$ cat src/rtl/prm_sweep_pkg.sv
// Shared types and default widths for the PRM edge sweep collector.
// Optional blocked-edge counter is enabled with PRM_SWEEP_POPCNT_EN.
package prm_sweep_pkg;

   localparam int DEF_CODE_W = 15;
   localparam int DEF_WORD_W = 32;

   typedef enum logic [1:0] {
      IDLE,
      SCAN,
      FLUSH,
      FIN
   } sweep_state_t;

   // Layout of one emitted bitmap word at the default widths
   typedef struct packed {
      logic [DEF_WORD_W-1:0] data;
      logic [DEF_CODE_W-1:0] base;
      logic                  last;
   } bm_word_t;

endpackage

$ cat src/rtl/prm_sweep_packer.sv
// Packs per-code mask bits into bitmap words and holds one finished word
// in a valid/ready output register, raising stall when a word cannot close.
module prm_sweep_packer #(
   parameter int CODE_W = 15,
   parameter int WORD_W = 32
) (
   input  logic              clk,
   input  logic              rst_n,
   input  logic              active,
   input  logic              s_mask,
   input  logic              s_last,
   input  logic [CODE_W-1:0] s_code,
   output logic              take,
   output logic              stall,
   input  logic              bm_ready,
   output logic              bm_valid,
   output logic [WORD_W-1:0] bm_data,
   output logic [CODE_W-1:0] bm_base,
   output logic              bm_last
);

   localparam int IDX_W = $clog2(WORD_W);

   logic [IDX_W-1:0]  idx;
   logic [WORD_W-1:0] pack;
   logic [CODE_W-1:0] base_q;
   logic              close;
   logic              accept;
   logic [WORD_W-1:0] word_next;
   logic [CODE_W-1:0] word_base;

   // A word closes on its last slot or on the final code of the sweep; it can
   // only close if the output register is empty or draining this same cycle.
   assign close     = s_last || (idx == IDX_W'(WORD_W - 1));
   assign accept    = bm_valid && bm_ready;
   assign stall     = active && close && bm_valid && !bm_ready;
   assign take      = active && !stall;
   assign word_next = pack | (WORD_W'(s_mask) << idx);
   assign word_base = (idx == '0) ? s_code : base_q;

   always_ff @(posedge clk or negedge rst_n) begin
      if (!rst_n) begin
         idx      <= '0;
         pack     <= '0;
         base_q   <= '0;
         bm_valid <= 1'b0;
         bm_data  <= '0;
         bm_base  <= '0;
         bm_last  <= 1'b0;
      end else begin
         if (accept) begin
            bm_valid <= 1'b0;
         end
         if (take) begin
            if (close) begin
               bm_valid <= 1'b1;
               bm_data  <= word_next;
               bm_base  <= word_base;
               bm_last  <= s_last;
               pack     <= '0;
               idx      <= '0;
            end else begin
               pack <= word_next;
               idx  <= idx + 1'b1;
               if (idx == '0) begin
                  base_q <= s_code;
               end
            end
         end
      end
   end

endmodule

$ cat src/rtl/prm_edge_sweep_collector.sv
// Sweeps edge codes lo..hi through an external combinational obstacle checker
// and streams blocked-edge bitmaps. Define PRM_SWEEP_POPCNT_EN for blocked_cnt.
module prm_edge_sweep_collector
   import prm_sweep_pkg::*;
#(
   parameter int CODE_W = DEF_CODE_W,
   parameter int WORD_W = DEF_WORD_W
) (
   input  logic              clk,
   input  logic              rst_n,
   input  logic              start,
   input  logic [CODE_W-1:0] lo,
   input  logic [CODE_W-1:0] hi,
   output logic              busy,
   output logic              done,
   output logic              range_err,
   output logic [CODE_W-1:0] chk_code,
   input  logic              chk_mask,
`ifdef PRM_SWEEP_POPCNT_EN
   output logic [CODE_W:0]   blocked_cnt,
`endif
   output logic              bm_valid,
   input  logic              bm_ready,
   output logic [WORD_W-1:0] bm_data,
   output logic [CODE_W-1:0] bm_base,
   output logic              bm_last
);

   sweep_state_t      state;
   logic [CODE_W:0]   cur;
   logic [CODE_W-1:0] hi_q;
   logic              scan;
   logic              s_last;
   logic              take;
   logic              stall;

   // The extra counter bit lets hi at the top of the code space finish cleanly
   assign scan   = (state == SCAN);
   assign s_last = (cur == {1'b0, hi_q});

   prm_sweep_packer #(
      .CODE_W(CODE_W),
      .WORD_W(WORD_W)
   ) u_packer (
      .clk      (clk),
      .rst_n    (rst_n),
      .active   (scan),
      .s_mask   (chk_mask),
      .s_last   (s_last),
      .s_code   (chk_code),
      .take     (take),
      .stall    (stall),
      .bm_ready (bm_ready),
      .bm_valid (bm_valid),
      .bm_data  (bm_data),
      .bm_base  (bm_base),
      .bm_last  (bm_last)
   );

   // chk_code stops on hi rather than following cur past it
   always_ff @(posedge clk or negedge rst_n) begin
      if (!rst_n) begin
         state     <= IDLE;
         cur       <= '0;
         hi_q      <= '0;
         chk_code  <= '0;
         busy      <= 1'b0;
         done      <= 1'b0;
         range_err <= 1'b0;
      end else begin
         done <= 1'b0;
         case (state)
            IDLE: begin
               if (start) begin
                  busy      <= 1'b1;
                  range_err <= 1'b0;
                  hi_q      <= hi;
                  cur       <= {1'b0, lo};
                  chk_code  <= lo;
                  if (lo > hi) begin
                     range_err <= 1'b1;
                     done      <= 1'b1;
                     state     <= FIN;
                  end else begin
                     state <= SCAN;
                  end
               end
            end
            SCAN: begin
               if (take) begin
                  cur <= cur + 1'b1;
                  if (s_last) begin
                     state <= FLUSH;
                  end else begin
                     chk_code <= chk_code + 1'b1;
                  end
               end
            end
            FLUSH: begin
               if (!bm_valid || bm_ready) begin
                  done  <= 1'b1;
                  state <= FIN;
               end
            end
            FIN: begin
               busy  <= 1'b0;
               state <= IDLE;
            end
            default: state <= IDLE;
         endcase
      end
   end

`ifdef PRM_SWEEP_POPCNT_EN
   // Counts mask bits actually consumed, so stalled cycles are not recounted
   always_ff @(posedge clk or negedge rst_n) begin
      if (!rst_n) begin
         blocked_cnt <= '0;
      end else if (state == IDLE && start) begin
         blocked_cnt <= '0;
      end else if (take && chk_mask) begin
         blocked_cnt <= blocked_cnt + 1'b1;
      end
   end
`endif

   logic unused_stall;
   assign unused_stall = stall;

endmodule

$ cat config.mk
export PLATFORM = asap7
export DESIGN_NAME = prm_edge_sweep_collector
export DESIGN_NICKNAME = d
export VERILOG_FILES = /design/src/rtl/prm_sweep_pkg.sv /design/src/rtl/prm_sweep_packer.sv /design/src/rtl/prm_edge_sweep_collector.sv
export SDC_FILE = /design/constraint.sdc
export NUM_CORES = 1
export LEC_CHECK = 0
export BUFFER_PORTS_ARGS = -buffer_cell BUFx2_ASAP7_75t_R
export CAP_MARGIN = 10
export CORE_MARGIN = 2
export CORE_UTILIZATION = 60
export CORNER = BC
export CTS_CLUSTER_DIAMETER = 50
export CTS_CLUSTER_SIZE = 24
export DETAILED_ROUTE_END_ITERATION = 16
export PLACE_DENSITY = 0.89
export SLEW_MARGIN = 10
export SYNTH_ARGS = -nofsm -noshare
export SYNTH_HDL_FRONTEND = slang
export SYNTH_SLANG_ARGS = --single-unit
$ cat constraint.sdc
# times in ps, capacitances in fF
create_clock -name clk -period 540 [get_ports clk]
set_input_delay 81 -clock clk [delete_from_list [all_inputs] [get_ports clk]]
set_output_delay 81 -clock clk [all_outputs]
set_load 2 [all_outputs]
# --- After elaboration in Yosys (flattened, before gate mapping) ---
# Index checks and enable logic that the tools add are counted.
totals:
  regBits: 152
  in_bits: 35
  output_inout_bits: 67
op_classes:
  reduce_logical: 21
  bitwise: 2
  add_sub_neg: 3
  n_shift: 1
  eq_ne: 10
  magnitude_cmp: 1
  muxes: 25
op_table:
  columns: ["op", "count"]
  rows:
  - ["$mux 15", 4]
  - ["$mux 16", 2]
  - ["$mux 32", 1]
  - ["$or 32x32->32", 1]
  - ["$pmux 16 s2", 1]
  - ["$shl 1x5->32", 1]
  - ["$pmux 15 s2", 1]
  - ["$add 16x1->16 const B", 1]
  - ["$eq 16x15->1", 1]
  - ["$add 15x1->15 const B", 1]
  - ["$gt 15x15->1", 1]
  - ["$mux 2", 5]
  - ["$ne 2x2->1 const B", 5]
  - ["$pmux 2 s4", 1]
  - ["$reduce_and 2->1", 4]
  - ["$reduce_and 4->1", 2]
  - ["$mux 1", 7]
  - ["$add 5x1->5 const B", 1]
  - ["$eq 5x5->1 const B", 1]
  - ["$logic_and 1x1->1", 5]
  - ["$logic_not 5->1", 1]
  - ["$mux 5", 1]
  - ["$eq 2x2->1 const B", 2]
  - ["$pmux 1 s2", 2]
  - ["other kinds (7)", 11]

# --- Logic depth before layout (Yosys ltp) ---
# Gate-level depths: netlist of run 1.
depth:
  depth_word: 9
  ltp_mapped: 10
  mapped_depth_nobuf: 7

# --- Cells and area by module ---
# Synthesis of run 1 repeated with hierarchy kept, for this count alone.
unflattened:
  hier_cells: 840
  hier_area_um2: 122.093
modules_own_cells:
  columns: ["mod", "cells_each", "instances", "area_per_inst_um2"]
  rows:
  - ["prm_sweep_packer", 442, 1, 70.101]
  - ["prm_edge_sweep_collector", 398, 1, 51.992]

# --- Least setup slack after synthesis of run 1 ---
# No wires, ideal clock.
synth_timing:
  path_type: "register to register"
  from: "register cur[9]"
  to: "register u_packer.idx[1]"
  path_stages_with_launch: 10
  arrival_time_ps: 234.5
  t_required_ps: 525.2
  path_slack_ps: 290.7
  setup_ps: 14.8
  cell_sequence: "DFFASRHQNx1 INVx1 AO222x2 OR4x1 OR4x1 BUFx6f NAND3x2 BUFx6f AND2x2 AO221x2"
synth_between:
  elab_chain_len: 7
  elab_cells_between_ends: 8
  classes_between: "1 x eq/ne; 1 x mux; 6 x reduce/logical"
synth_rtl:
  columns: ["element", "line", "source"]
  rows:
  - ["start, declared", "prm_edge_sweep_collector.sv:30", "logic [CODE_W:0] cur;"]
  - ["start signal, assigned", "prm_edge_sweep_collector.sv:78", "cur <= {1'b0, lo};"]
  - ["start signal, assigned", "prm_edge_sweep_collector.sv:91", "cur <= cur + 1'b1;"]
  - ["$eq 16x15->1 *", "prm_edge_sweep_collector.sv:39", "assign s_last = (cur == {1'b0, hi_q});"]
  - ["$logic_or 1x1->1 *", "prm_sweep_packer.sv:34", "assign close = s_last || (idx == IDX_W'(WORD_W - 1));"]
  - ["$logic_and 1x1->1 (3 in series)", "prm_sweep_packer.sv:36", "assign stall = active && close && bm_valid && !bm_ready;"]
  - ["$logic_not 1->1", "prm_sweep_packer.sv:37", "assign take = active && !stall;"]
  - ["$logic_and 1x1->1", "prm_sweep_packer.sv:37", null]
  - ["end signal, assigned", "prm_sweep_packer.sv:64", "idx <= idx + 1'b1;"]
  - ["end, declared", "prm_sweep_packer.sv:24", "logic [IDX_W-1:0] idx;"]
# Every way passes the cells marked *; elsewhere a longest branch is shown, timed or not.
# A chain may end at the register's enable or synchronous reset.

# --- Worst setup path in the final report of run 1 ---
layout_timing:
  from: "register state[0]"
  to: "register u_packer.base_q[9]"
layout_between:
  elab_chain_len: 7
layout_rtl:
  columns: ["element", "line", "source"]
  rows:
  - ["start, declared", "prm_edge_sweep_collector.sv:29", "sweep_state_t state;"]
  - ["start signal, assigned", "prm_edge_sweep_collector.sv:63", "state <= IDLE;"]
  - ["start signal, assigned", "prm_edge_sweep_collector.sv:83", "state <= FIN;"]
  - ["start signal, assigned", "prm_edge_sweep_collector.sv:85", "state <= SCAN;"]
  - ["$eq 2x1->1 *", "prm_edge_sweep_collector.sv:38", "assign scan = (state == SCAN);"]
  - ["$logic_and 1x1->1 (3 in series)", "prm_sweep_packer.sv:36", null]
  - ["$logic_not 1->1", "prm_sweep_packer.sv:37", null]
  - ["$logic_and 1x1->1 *", "prm_sweep_packer.sv:37", null]
  - ["$reduce_and 2->1 (no line) *", null, null]
  - ["end signal, assigned", "prm_sweep_packer.sv:66", "base_q <= s_code;"]
  - ["end, declared", "prm_sweep_packer.sv:26", "logic [CODE_W-1:0] base_q;"]
# Marked as above.

==> results of run 1 <==
==> cell type report <==
type | instances | share of cell area (%)
Sequential cell | 152 | 39.7
Multi-Input combinational cell | 531 | 39.4
Timing Repair Buffer | 105 | 5.41
Tie cell | 152 | 4.59
Inverter | 136 | 4.10
Clock buffer | 18 | 2.48
Clock inverter | 14 | 2.19
Tap cell | 104 | 2.09
==> metrics by stage <==
stage               area, um^2  instances  util [%]
floorplan                  132       1026         -
global placement           138       1180      68.5
detailed placement         138       1180      68.5
CTS                        145       1212      71.9
global route               145       1212      71.9
finish                     145       1212      71.9
==> sequential cells by signal, indices dropped and copies added, names as in the netlist <==
register	count
chk_code	15
u_packer.idx	5
range_err	1
u_packer.bm_data	32
u_packer.base_q	15
hi_q	15
u_packer.bm_last	1
u_packer.bm_base	15
state	2
cur	16
done	1
u_packer.bm_valid	1
busy	1
u_packer.pack	32
==> power by group through the flow <==
stage	clock (mW)	combinational (mW)	sequential (mW)
after floorplan	0	0.772	0.881
after global placement	0	0.891	0.930
after detailed placement	0	0.903	0.934
after CTS	0.408	0.908	0.926
after global routing	0.422	0.952	0.940
final	0.407	0.906	0.928
==> logic make-up (layout without fill, tap and decap cells) <==
kind of cell | Yosys count | after routing | synth area share (%)
compound gates | 309 | 309 | 28.1
xor+xnor | 18 | 18 | 2.30
fa+ha+maj | 4 | 4 | 0.418
buf+inv | 191 | 273 | 8.50
flops | 152 | 152 | 45.9
other cells | 1 | 152 | 0.0349
simple gates | 200 | 200 | 14.7
==> synth_stat cells, types with 17 or more instances <==
master	number	area, um^2
AO32x1_ASAP7_75t_R	33	3.85
NAND2x1_ASAP7_75t_R	21	1.84
AND3x1_ASAP7_75t_R	33	2.89
AOI21x1_ASAP7_75t_R	17	1.98
AO22x1_ASAP7_75t_R	29	3.81
OR3x1_ASAP7_75t_R	32	2.80
OA21x2_ASAP7_75t_R	54	5.51
NOR2x1_ASAP7_75t_R	31	2.71
AO21x1_ASAP7_75t_R	88	7.70
OR2x2_ASAP7_75t_R	27	2.36
OAI22x1_ASAP7_75t_R	19	2.77
AND2x2_ASAP7_75t_R	27	2.36
OAI21x1_ASAP7_75t_R	24	2.80
INVx1_ASAP7_75t_R	136	5.95
DFFASRHQNx1_ASAP7_75t_R	152	57.6
BUFx2_ASAP7_75t_R	39	2.84
==> layer usage <==
metal	routed length, um	part of all wire [%]	vias to the layer above	global-route usage, %
M1	-	-	3321	-
M2	863	33	4957	21.4
M3	1310	49	794	18.8
M4	395	15	73	3.09
M5	81	3.1	0	2.52
M6	0	0	0	0
M7	0	0	-	0
==> worst max-delay path by stage <==
stage | start | endpoint | slack [ps]
after detailed placement | state[0]$_DFFE_PN0P_ | u_packer.base_q[9]$_DFFE_PN0P_ | 204
after global placement | state[0]$_DFFE_PN0P_ | u_packer.base_q[13]$_DFFE_PN0P_ | 209
after global routing | state[0]$_DFFE_PN0P_ | u_packer.base_q[10]$_DFFE_PN0P_ | 184
final | state[0]$_DFFE_PN0P_ | u_packer.base_q[9]$_DFFE_PN0P_ | 192
after CTS | state[0]$_DFFE_PN0P_ | u_packer.base_q[9]$_DFFE_PN0P_ | 200
after floorplan | cur[9]$_DFFE_PN0P_ | u_packer.idx[1]$_DFFE_PN0P_ | 291
==> results.md, run 1 <==
Cells and area:
- Counting the fill cells in the layout gives ~940.
- The footprint of the flip-flops and latches is slightly below 60 um^2.
- The share of final-layout standard cells stronger than drive strength 1 is a little over a quarter.
- The growth of design area from synthesis to finish is 15.6%.
- The combined area of the multi-input logic cells is between 50 and 60 um^2.
- The final net count is approximately 1100.
- In the layout the commonest cells are DFFASRHQNx1_ASAP7_75t_R, TIEHIx1_ASAP7_75t_R, INVx1_ASAP7_75t_R.
- 0 antenna diodes ended up in the layout.

Global routing:
- Entering global routing, the biggest net connects a little under 100 pins.
- The overall global routing resource usage is 9.35%.
- The number of global-route vias before repair came to 8156.
- The first global-routing pass estimated around 4200 um of wire.
- The overall overflow remaining after global route is 0.

Die:
- The die covers 341 um^2.
- Measured along the x axis, the die boundary spans ~18 um.
- The site row count is 52.
- The count of boundary I/O pins is about 100.
- In this run the vertical extent of the chip is 18.5 um.
- The placeable core region is 202 um^2.
- For this configuration, the core starts out at a cell density of between 60% and 70%.

Power and ir drop:
- The worst IR drop on VDD is 4280 uV.
- The analysis attributes to net switching a power of roughly 840 uW.
- The static leakage is approximately 70 nW.
- Summing internal, switching and leakage power gives 2.24 mW.
- The clock network accounts for a little under a fifth of the total power.
- The portion of total power attributed to sequential cells is about two fifths.
- The internal power contribution is around 1.4 mW.
- The switching part of the total is ~38%.
- The cell area power density is between 15000 and 20000 nW/um^2.
- Combinational logic burns 40.4% of the power.

Placed design:
- After legalization and detailed placement, the total HPWL measured ~1900 um.
- Before CTS, the worst setup slack after placement is around 200 ps.
- Buffers placed on the I/O ports in this run total 101.
- At the end of routability-driven placement, the weighted congestion stood at ~0.59.

Timing:
- The max-slew headroom at the worst pin is between 30% and 40%.
- Setup repair after global routing left no endpoint under its margin.
- The final hold slack is 24.6 ps.
- The time the final worst path needs with I/O delays and setup is 348 ps.
- The highest attainable clock frequency is between 2000 and 3000 MHz.
- In the final timing run, aggregate negative setup slack is 0 ps.
- The transition time of the tightest slew-check pin is about 200 ps.
- The count of pins over their slew limit is 0.
- The final-report setup violation count is 0.
- The post-route worst setup slack is just under 200 ps.
- The worst clock skew is approximately 5.0 ps.
- The period utilization is between 60% and 70%.
- The hold violation total from the final report came to 0.

CTS:
- The later pin in the worst-skew pair is clocked with a latency of about 65 ps.
- The library cell used as clock root buffer is BUFx4_ASAP7_75t_R.
- TritonCTS built the clock tree.
- Gates resized during post-CTS repair numbered 0.
- The level count of the clock H-tree is 4.
- Clock tree synthesis found a total of ~150 sinks.
- Counting the buffers created by CTS gives 17.
- The number of post-CTS setup repair buffers is 0.
- The buffer levels on the longest clock path is 2.
- The clock edge transition at the registers on the reported setup and hold paths is between 10 and 15 ps.
- The cts-stage hold buffer count is 0.

Critical path:
- The longest individual stage delay on the worst path is 83 ps.
- The startpoint identified for the worst register-to-register timing path is state[0]$_DFFE_PN0P_.
- The worst-case reg-to-reg path depth is 5.
- The critical path endpoint category is a register.
- The required time of the critical path is just under 600 ps.
- The end of the worst register-to-register path is u_packer.base_q[9]$_DFFE_PN0P_.
- Counting buffers and inverters, the worst setup path is 5 cells deep.
- The largest fanout on the critical path is 43.
- The setup check on the worst reg-to-reg path leaves a slack of ~190 ps.
- Together, buffers and inverters on the worst path number 1.
- The signal arrival time at the worst endpoint is 394 ps.
- The kind of launch point of the worst setup path is a register.
- The signal on the critical path passes through INVx1, AND2x2, AND3x2, NAND2x2, AOI21x1.
- In this design, the largest share of critical-path delay is due to simple AND/OR/NAND/NOR gates.
- The worst setup path is of the register to register kind.
- The cell with the largest stage delay on the worst path is AND3x2_ASAP7_75t_R.

Detailed routing:
- The routed length per placed instance is 2.18 um.
- The total vias in the final route is 9145.
- In this run, the number of DRC markers left after iteration 0 of detailed routing was roughly 270.
- The first-pass detailed-route iteration total is 4.
- Using the TritonRoute via totals, the vias-per-cell ratio works out to between 7 and 8.
- In this run the remaining antenna-violating nets after routing total 0.
- The final wirelength is 2650 um.
- The residual DRC count is 0.

Yosys:
- Sequential cells were found to cover between 40% and 50% of the synthesized design area.
- The share of async-settable or async-resettable flops after synthesis is 100%.
- The mapped netlist covers roughly 130 um^2.
- The distinct cell type count after synthesis is between 40 and 50.
- The top flip-flop cell by instance count after synthesis is DFFASRHQNx1_ASAP7_75t_R.
- The average instance in the mapped netlist occupies between 0.1 and 0.15 um^2.
- For this run, the number of Yosys warnings is 1.
- In this run, synthesis produced a sequential element count of between 150 and 200.
- The count of mapped cells out of synthesis is between 800 and 900.

Job:
- The number of maximum-capacitance constraint violations is 0.

Run status:
- The run finished with clean final reports.

Hold path:
- The path category of the worst min-delay check is primary input to async pin.
Note: power is estimated with default switching activity, not from simulation.
==> inputs of run 2 (changes only) <==
ABC_AREA = 1   (was unset)
PLACE_DENSITY = 0.88   (was 0.89)
clock period = 325 ps   (was 540 ps; I/O delays follow)
==> run 2 against run 1 <==
Largest cell class is now multi-input combinational cells. Final area grew 7.0%. Synthesized area increased by 7.3%. Critical path type unchanged. Hold slack lost 22 ps. Total power increased by 54%. Sequential share of layout area is 2.6 points lower.
==> results.md, run 2 <==
Placed design:
- The total placed cells including tap cells is 1329 (was 1180).
- The placed instance area is 148 um^2 (was 138 um^2).
- The number of port buffers is 101 (unchanged).
- The total half-perimeter wirelength after legalization and detailed placement is 1910 um (was 1870 um).
- The placer's final routability congestion estimate is 0.570 (was 0.592).

Critical path:
- The required time of the critical path was 373 ps (was 587 ps).
- The start-to-end type of the worst setup path is register to register (unchanged).
- The signal arrival time at the worst endpoint is 330 ps (was 394 ps).
- The largest fanout on the critical path is 49 (was 43).
- The critical path endpoint category is a register (unchanged).
- The kind of launch point of the worst setup path was a register (unchanged).
- The worst-case reg-to-reg path depth is 11 (was 5).

Yosys:
- The distinct cell type count after synthesis was 33 (was 41).
- The most instantiated library cell after synthesis is NOR2x1_ASAP7_75t_R (was DFFASRHQNx1_ASAP7_75t_R).
- The cell taking the most area after synthesis is DFFASRHQNx1_ASAP7_75t_R (unchanged).
- Most used standard cells in the synthesized netlist: NOR2x1_ASAP7_75t_R, DFFASRHQNx1_ASAP7_75t_R, INVx1_ASAP7_75t_R (was DFFASRHQNx1_ASAP7_75t_R, INVx1_ASAP7_75t_R, AO21x1_ASAP7_75t_R).
- The proportion of synthesized chip area in sequential cells was 42.8% (was 45.9%).
- The per-instance average area after synthesis is 0.134 um^2 (was 0.143 um^2).
- The top flip-flop cell by instance count after synthesis is DFFASRHQNx1_ASAP7_75t_R (unchanged).
- The share of async-settable or async-resettable flops after synthesis is 100% (unchanged).
- The count of mapped cells out of synthesis is 1006 (was 875).
- Cells taking the most area after synthesis: DFFASRHQNx1_ASAP7_75t_R, NOR2x1_ASAP7_75t_R, AO21x1_ASAP7_75t_R (was DFFASRHQNx1_ASAP7_75t_R, AO21x1_ASAP7_75t_R, INVx1_ASAP7_75t_R).
- The number of warnings issued by yosys is 1 (unchanged).
- The synthesized flop and latch total was 152 (unchanged).
- The combined area of all synthesized cells is 135 um^2 (was 125 um^2).
- The top-area cell type share of the netlist area is 42.8% (was 45.9%).

Cells and area:
- The library cell used most frequently in the layout, excluding fill and tap cells, is NOR2x1_ASAP7_75t_R.
- The growth of design area from synthesis to finish is 15.3% (was 15.6%).
- The post-layout instance area is 155 um^2 (was 145 um^2).
- The footprint of the flip-flops and latches is 57.6 um^2 (unchanged).
- The number of filler cells placed in the layout was 1095 (was 936).
- Biggest regs: u_packer.bm_data: 32 flops, u_packer.pack: 32 flops, cur: 16 flops (unchanged).
- The final net count was 1288 (was 1130).
- Commonest cells after routing, fill and taps aside: NOR2x1_ASAP7_75t_R, INVx1_ASAP7_75t_R, DFFASRHQNx1_ASAP7_75t_R, TIEHIx1_ASAP7_75t_R, AO21x1_ASAP7_75t_R (was DFFASRHQNx1_ASAP7_75t_R, TIEHIx1_ASAP7_75t_R, INVx1_ASAP7_75t_R).
- The share of final-layout standard cells stronger than drive strength 1 is 22.7% (was 26.1%).
- The antenna diode count is 0 (unchanged).
- The number of standard cells in the final layout excluding fillers is 1374 (was 1212).
- The combined area of the multi-input logic cells came to 65.2 um^2 (was 57.1 um^2).

CTS:
- The number of sinks handled by clock tree synthesis was 152 (unchanged).
- The library cell used as clock root buffer is BUFx4_ASAP7_75t_R (unchanged).
- The clock edge transition at the registers on the reported setup and hold paths is 13 ps (was 14 ps).
- The number of post-CTS setup repair buffers came to 0 (unchanged).
- The CTS tree is built (unchanged).
- The level count of the clock H-tree is 4 (unchanged).
- The buffer levels on the longest clock path is 2 (unchanged).
- The insertion delay of the later-clocked pin in the worst-skew pair came to 63 ps (was 65 ps).
- The number of clock buffers inserted by TritonCTS came to 17 (unchanged).

Detailed routing:
- The number of routed nets with antenna violations was 0 (unchanged).
- The residual DRC count is 0 (unchanged).
- The routed via count divided by cell count is 6.55 (was 7.55).
- The total M4 wirelength after detailed routing is 245 um (was 395 um).
- The routed length per placed instance came to 1.85 um (was 2.18 um).
- The wire length on M2 came to 829 um (was 863 um).
- The iteration-0 DRC count of the detailed router is 255 (was 269).
- The total vias in the final route was 8993 (was 9145).
- The first-pass detailed-route iteration total is 4 (unchanged).
- The routed length on M3 is 1400 um (was 1310 um).
- The final wirelength is 2550 um (was 2650 um).

Timing:
- The hold violation total from the final report is 0 (unchanged).
- The transition time of the tightest slew-check pin came to 231 ps (was 205 ps).
- The time the final worst path needs with I/O delays and setup is 282 ps (was 348 ps).
- The highest attainable clock frequency came to 3550 MHz (was 2880 MHz).
- The final hold slack is 2.98 ps (was 24.6 ps).
- The final-report setup violation count is 0 (unchanged).
- The count of pins over their slew limit is 0 (unchanged).
- The worst clock skew is 4.58 ps (was 4.97 ps).
- The max-slew headroom at the worst pin is 27.7% (was 36.0%).
- The period utilization is 86.8% (was 64.4%).
- The sum of negative setup slack is 0 ps (unchanged).
- RSZ-0062 raised after global routing: false (unchanged).

Job:
- The number of maximum-capacitance constraint violations is 0 (unchanged).

Global routing:
- The overall global routing resource usage was 8.48% (was 9.35%).
- The largest net degree at the start of global routing is 80 (was 97).
- The number of global-route vias before repair came to 8261 (was 8156).
- The first-pass GRT wire length is 4070 um (was 4220 um).
- The overall overflow remaining after global route is 0 (unchanged).

Power and ir drop:
- The total power draw is 3.44 mW (was 2.24 mW).
- The worst IR drop on VDD is 7610 uV (was 4280 uV).
- The static leakage is 76.0 nW (was 69.6 nW).
- The cell area power density is 22200 nW/um^2 (was 15500 nW/um^2).

Die:
- The die width is 19.0 um (was 18.5 um).
- The area of the die is 360 um^2 (was 341 um^2).
- The site row count is 54 (was 52).
- The vertical extent of the die is 19.0 um (was 18.5 um).
- The placeable core region is 217 um^2 (was 202 um^2).
- The initial core utilization is 61.9% (was 62.2%).
- The count of boundary I/O pins is 102 (unchanged).

Hold path:
- Along the worst hold path, the cell count comes to 2.
- The path category of the worst min-delay check is primary input to register (was primary input to async pin).

Run status:
- Result of the run: finished clean (unchanged).
==> run 2: cell type report <==
class                           count  area share [%]
Inverter                          157            4.50
Timing Repair Buffer              125            6.17
Multi-Input combinational cell    648            42.0
Tap cell                          108            2.03
Clock buffer                       20            2.62
Tie cell                          152            4.29
Clock inverter                     12            1.20
Sequential cell                   152            37.1
==> run 2: metal layers <==
metal / GRT usage [%] / up-vias / share of wire (%)
M2: 17.5 / 4888 / 33
M3: 18.8 / 536 / 55
M4: 2.60 / 80 / 9.6
M7: 0 / - / 0
M5: 2.19 / 0 / 3.0
M6: 0 / 0 / 0
M1: - / 3489 / -
==> run 2: path summary, 6_finish.rpt <==
| path | slack [ps] | end | from |
|---|---|---|---|
| hold / removal | 3 | hi_q[10]$_DFFE_PN0P_ | hi[10] |
| min in group asynchronous | 12 | hi_q[8]$_DFFE_PN0P_ | rst_n |
| setup / recovery | 43 | u_packer.bm_base[10]$_DFFE_PN0P_ | u_packer.idx[2]$_DFFE_PN0P_ |
| max in group asynchronous | 210 | u_packer.pack[12]$_DFFE_PN0P_ | rst_n |
| setup reg to reg | 43 | u_packer.bm_base[10]$_DFFE_PN0P_ | u_packer.idx[2]$_DFFE_PN0P_ |
| hold reg to reg | 40 | u_packer.pack[31]$_DFFE_PN0P_ | u_packer.pack[31]$_DFFE_PN0P_ |
==> run 2: stage by stage <==
stage / util, % / worst slack [ps]
floorplan: - / 84.4
global placement: 68.2 / 59.4
detailed placement: 68.2 / 53.2
CTS: 71.1 / 50.4
global route: 71.4 / 34.2
finish: 71.4 / 42.9
==> run 2: report_power, final <==
part           internal (mW)  switching, mW  total [mW]  leakage, nW
Sequential             0.810          0.215        1.03         17.0
Clock                  0.381          0.314       0.695         4.87
Combinational          0.748          0.973        1.72         54.1
Total                   1.94           1.50        3.44         76.0
==> run 2: critical path: stages, from the launching register on <==
cell and delay [ps]:
DFFASRHQNx1_ASAP7_75t_R 67, INVx4_ASAP7_75t_R 18, NAND2x2_ASAP7_75t_R 17, NOR2x2_ASAP7_75t_R 11, AND2x4_ASAP7_75t_R 20, INVx1_ASAP7_75t_R 8
OAI21x1_ASAP7_75t_R 19, NAND2x2_ASAP7_75t_R 16, NOR2x2_ASAP7_75t_R 12, BUFx6f_ASAP7_75t_R 25, NOR2x1_ASAP7_75t_R 15, AO21x1_ASAP7_75t_R 14
==> run 2: cells by family after synthesis <==
group	after synthesis	synth area share [%]
XOR/XNOR	51	6.08
flip-flops	152	42.8
adder cells (fa/ha/maj)	4	0.390
other	1	0.0325
AND/OR/NAND/NOR	326	22.4
AO/OA/AOI/OAI	267	19.6
buffers and inverters	205	8.69
==> run 2: repair_timing <==
item | CTS | global route
hold buffers | 5 | 8
gates resized for setup | 0 | 0
setup endpoints to repair | 0 | 0
hold endpoints to repair | 21 | 8
==> inputs of run 3 (changes only) <==
CORE_UTILIZATION = 40   (was 60)
PLACE_DENSITY = 0.66   (was 0.88)
clock period = 335 ps   (was 325 ps; I/O delays follow)
==> run 3 against run 2 <==
Sequential power is 4% lower. Sequential cell count stayed put. Global-route usage down 1.8 points. Clock power fell by 3%. Critical endpoint is now u_packer.bm_base[6]$_DFFE_PN0P_. Wire length grew 6.4%. Register-to-register slack got worse by 2 ps. Hold slack worse by 0.37 ps.
==> results.md, run 3 (same netlist as run 2, synthesis figures left out) <==
CTS:
- The buffer levels on the longest clock path is 2 (unchanged).
- The cts-stage hold buffer count is 1 (was 5).
- The number of post-CTS setup repair buffers is 0 (unchanged).
- The level count of the clock H-tree was 4 (unchanged).
- The clock edge transition at the registers on the reported setup and hold paths is 13 ps (about the same).
- The post-cts repair resize count came to 0 (unchanged).
- The CTS tree is built (unchanged).
- The library cell used as clock root buffer is BUFx4_ASAP7_75t_R (unchanged).
- The number of sinks handled by clock tree synthesis is 152 (unchanged).
- The number of clock buffers inserted by TritonCTS is 17 (unchanged).
- The insertion delay of the later-clocked pin in the worst-skew pair is 64 ps (was 63 ps).

Detailed routing:
- The number of routed nets with antenna violations came to 0 (unchanged).
- The iteration-0 DRC count of the detailed router is 171 (was 255).
- The final wirelength is 2710 um (was 2550 um).
- The wire length on M2 was 1040 um (was 829 um).
- The routed length per placed instance came to 1.93 um (was 1.85 um).
- The routed length on M3 is 1400 um (about the same).
- The residual DRC count is 0 (unchanged).
- The total M4 wirelength after detailed routing is 197 um (was 245 um).
- The first-pass detailed-route iteration total came to 3 (was 4).
- The routed via count divided by cell count is 6.37 (was 6.55).
- The total vias in the final route is 8929 (was 8993).

Critical path:
- Crit-path cells: INVx4, NAND2x2, NOR2x2, AND2x4, INVx1, OAI21x1, NAND2x2, NOR2x2, BUFx6f, NOR2x1, AO21x1 (unchanged).
- The signal arrival time at the worst endpoint is 342 ps (was 330 ps).
- The required time of the critical path is 383 ps (was 373 ps).
- The cell with the largest stage delay on the worst path is DFFASRHQNx1_ASAP7_75t_R (unchanged).
- The longest individual stage delay on the worst path came to 67 ps (about the same).
- The critical path endpoint category is a register (unchanged).
- The kind of launch point of the worst setup path is a register (unchanged).
- The start-to-end type of the worst setup path is register to register (unchanged).
- The largest fanout on the critical path is 28 (was 49).

Timing:
- The highest attainable clock frequency came to 3400 MHz (was 3550 MHz).
- RSZ-0062 raised after global routing: false (unchanged).
- The period utilization is 87.8% (was 86.8%).
- The count of pins over their slew limit was 0 (unchanged).
- The sum of negative setup slack is 0 ps (unchanged).
- The final-report setup violation count is 0 (unchanged).
- The time the final worst path needs with I/O delays and setup is 294 ps (was 282 ps).
- The worst clock skew is 4.46 ps (was 4.58 ps).
- The max-slew headroom at the worst pin was 54.1% (was 27.7%).
- The hold violation total from the final report came to 0 (unchanged).
- The transition time of the tightest slew-check pin was 147 ps (was 231 ps).

Cells and area:
- Commonest cells after routing, fill and taps aside: NOR2x1_ASAP7_75t_R, INVx1_ASAP7_75t_R, DFFASRHQNx1_ASAP7_75t_R, TIEHIx1_ASAP7_75t_R, AO21x1_ASAP7_75t_R (unchanged).
- The footprint of the flip-flops and latches is 57.6 um^2 (unchanged).
- The combined area of the multi-input logic cells is 65.2 um^2 (unchanged).
- The growth of design area from synthesis to finish is 15.9% (was 15.3%).
- The number of filler cells placed in the layout is 1715 (was 1095).
- The share of final-layout standard cells stronger than drive strength 1 came to 22.9% (was 22.7%).
- The final net count came to 1290 (was 1288).
- The most frequent standard cell in the layout excluding fill and tap cells is NOR2x1_ASAP7_75t_R (unchanged).
- Biggest regs: u_packer.bm_data: 32 flops, u_packer.pack: 32 flops, cur: 16 flops (unchanged).
- The antenna diode count is 0 (unchanged).

Placed design:
- The number of port buffers is 101 (unchanged).
- The total half-perimeter wirelength after legalization and detailed placement is 2070 um (was 1910 um).
- The placer's final routability congestion estimate is 0.562 (was 0.570).

Die:
- The initial core utilization is 40.8% (was 61.9%).
- The site row count came to 67 (was 54).
- The die width is 22.3 um (was 19.0 um).
- The area of the die is 499 um^2 (was 360 um^2).
- The placeable core region was 330 um^2 (was 217 um^2).
- The vertical extent of the die came to 22.3 um (was 19.0 um).
- The count of boundary I/O pins is 102 (unchanged).

Power and ir drop:
- The total power draw is 3.34 mW (was 3.44 mW).
- The static leakage is 76.4 nW (was 76.0 nW).
- The cell area power density is 21400 nW/um^2 (was 22200 nW/um^2).
- The worst IR drop on VDD came to 6350 uV (was 7610 uV).

Global routing:
- The number of global-route vias before repair is 8145 (was 8261).
- The largest net degree at the start of global routing is 54 (was 80).
- The overall global routing resource usage is 6.63% (was 8.48%).
- The first-pass GRT wire length is 4310 um (was 4070 um).
- The overall overflow remaining after global route came to 0 (unchanged).

Hold path:
- The path category of the worst min-delay check is primary input to register (unchanged).

Job:
- The number of maximum-capacitance constraint violations was 0 (unchanged).

Run status:
- Result of the run: finished clean (unchanged).
==> run 3: changes by cell type in the layout (fill, tap and decap cells not counted) <==
cell	before	now
BUFx3_ASAP7_75t_R	7	10
CKINVDCx6p67_ASAP7_75t_R	2	0
BUFx2_ASAP7_75t_R	113	112
BUFx6f_ASAP7_75t_R	5	6
BUFx8_ASAP7_75t_R	0	1
CKINVDCx5p33_ASAP7_75t_R	1	2
INVx4_ASAP7_75t_R	4	3
==> run 3: power breakdown <==
part | internal (mW) | switching (mW) | leakage, nW
logic | 0.729 | 0.942 | 54.5
registers | 0.786 | 0.204 | 17.0
clock network | 0.381 | 0.294 | 4.86
total | 1.90 | 1.44 | 76.4
==> run 3: final cells by class <==
class,count,area share [%]
multi-input cells,648,41.8
flip-flops and latches,152,37.0
repair buffers,127,6.31
inverters,157,4.48
tie cells,152,4.26
clock buffers,22,2.77
well taps,134,2.51
clock inverters,10,0.898
==> run 3: worst paths after layout <==
kind                                          startpoint  cells past startpoint                          endpoint  slack [ps]
max reg2reg                  u_packer.idx[2]$_DFFE_PN0P_                     11   u_packer.bm_base[6]$_DFFE_PN0P_          41
min                                               hi[10]                      2              hi_q[10]$_DFFE_PN0P_           3
min reg2reg                u_packer.pack[31]$_DFFE_PN0P_                      1     u_packer.pack[31]$_DFFE_PN0P_          42
max                          u_packer.idx[2]$_DFFE_PN0P_                     11   u_packer.bm_base[6]$_DFFE_PN0P_          41
max in group asynchronous                          rst_n                      3    u_packer.base_q[8]$_DFFE_PN0P_         230
min in group asynchronous                          rst_n                      2  u_packer.bm_data[26]$_DFFE_PN0P_          12
==> run 3: metrics by stage <==
step | worst slack [ps] | hold slack, ps | cells | area [um^2] | util [%]
floorplan | 94.4 | 33.3 | 1157 | 141 | -
global placement | 54.9 | 40.8 | 1359 | 149 | 45.3
detailed placement | 52.0 | 41.0 | 1359 | 149 | 45.3
CTS | 47.9 | 0.0928 | 1392 | 155 | 47.0
global route | 33.7 | 0.101 | 1402 | 156 | 47.2
finish | 41.0 | 2.61 | 1402 | 156 | 47.2
==> run 3: critical path: cells and delay by family (launching register included) <==
kind            cells  cell delay (ps)
compound gates      2               32
buf+inv             3               56
flops               1               67
simple gates        6              106
==> run 3: routing by layer <==
layer | share of wire [%] | GRT usage, % | vias up
M7 | 0 | 0 | -
M5 | 2.7 | 1.67 | 0
M4 | 7.3 | 2.19 | 73
M6 | 0 | 0 | 0
M3 | 52 | 13.9 | 405
M2 | 38 | 14.4 | 4958
M1 | - | - | 3493
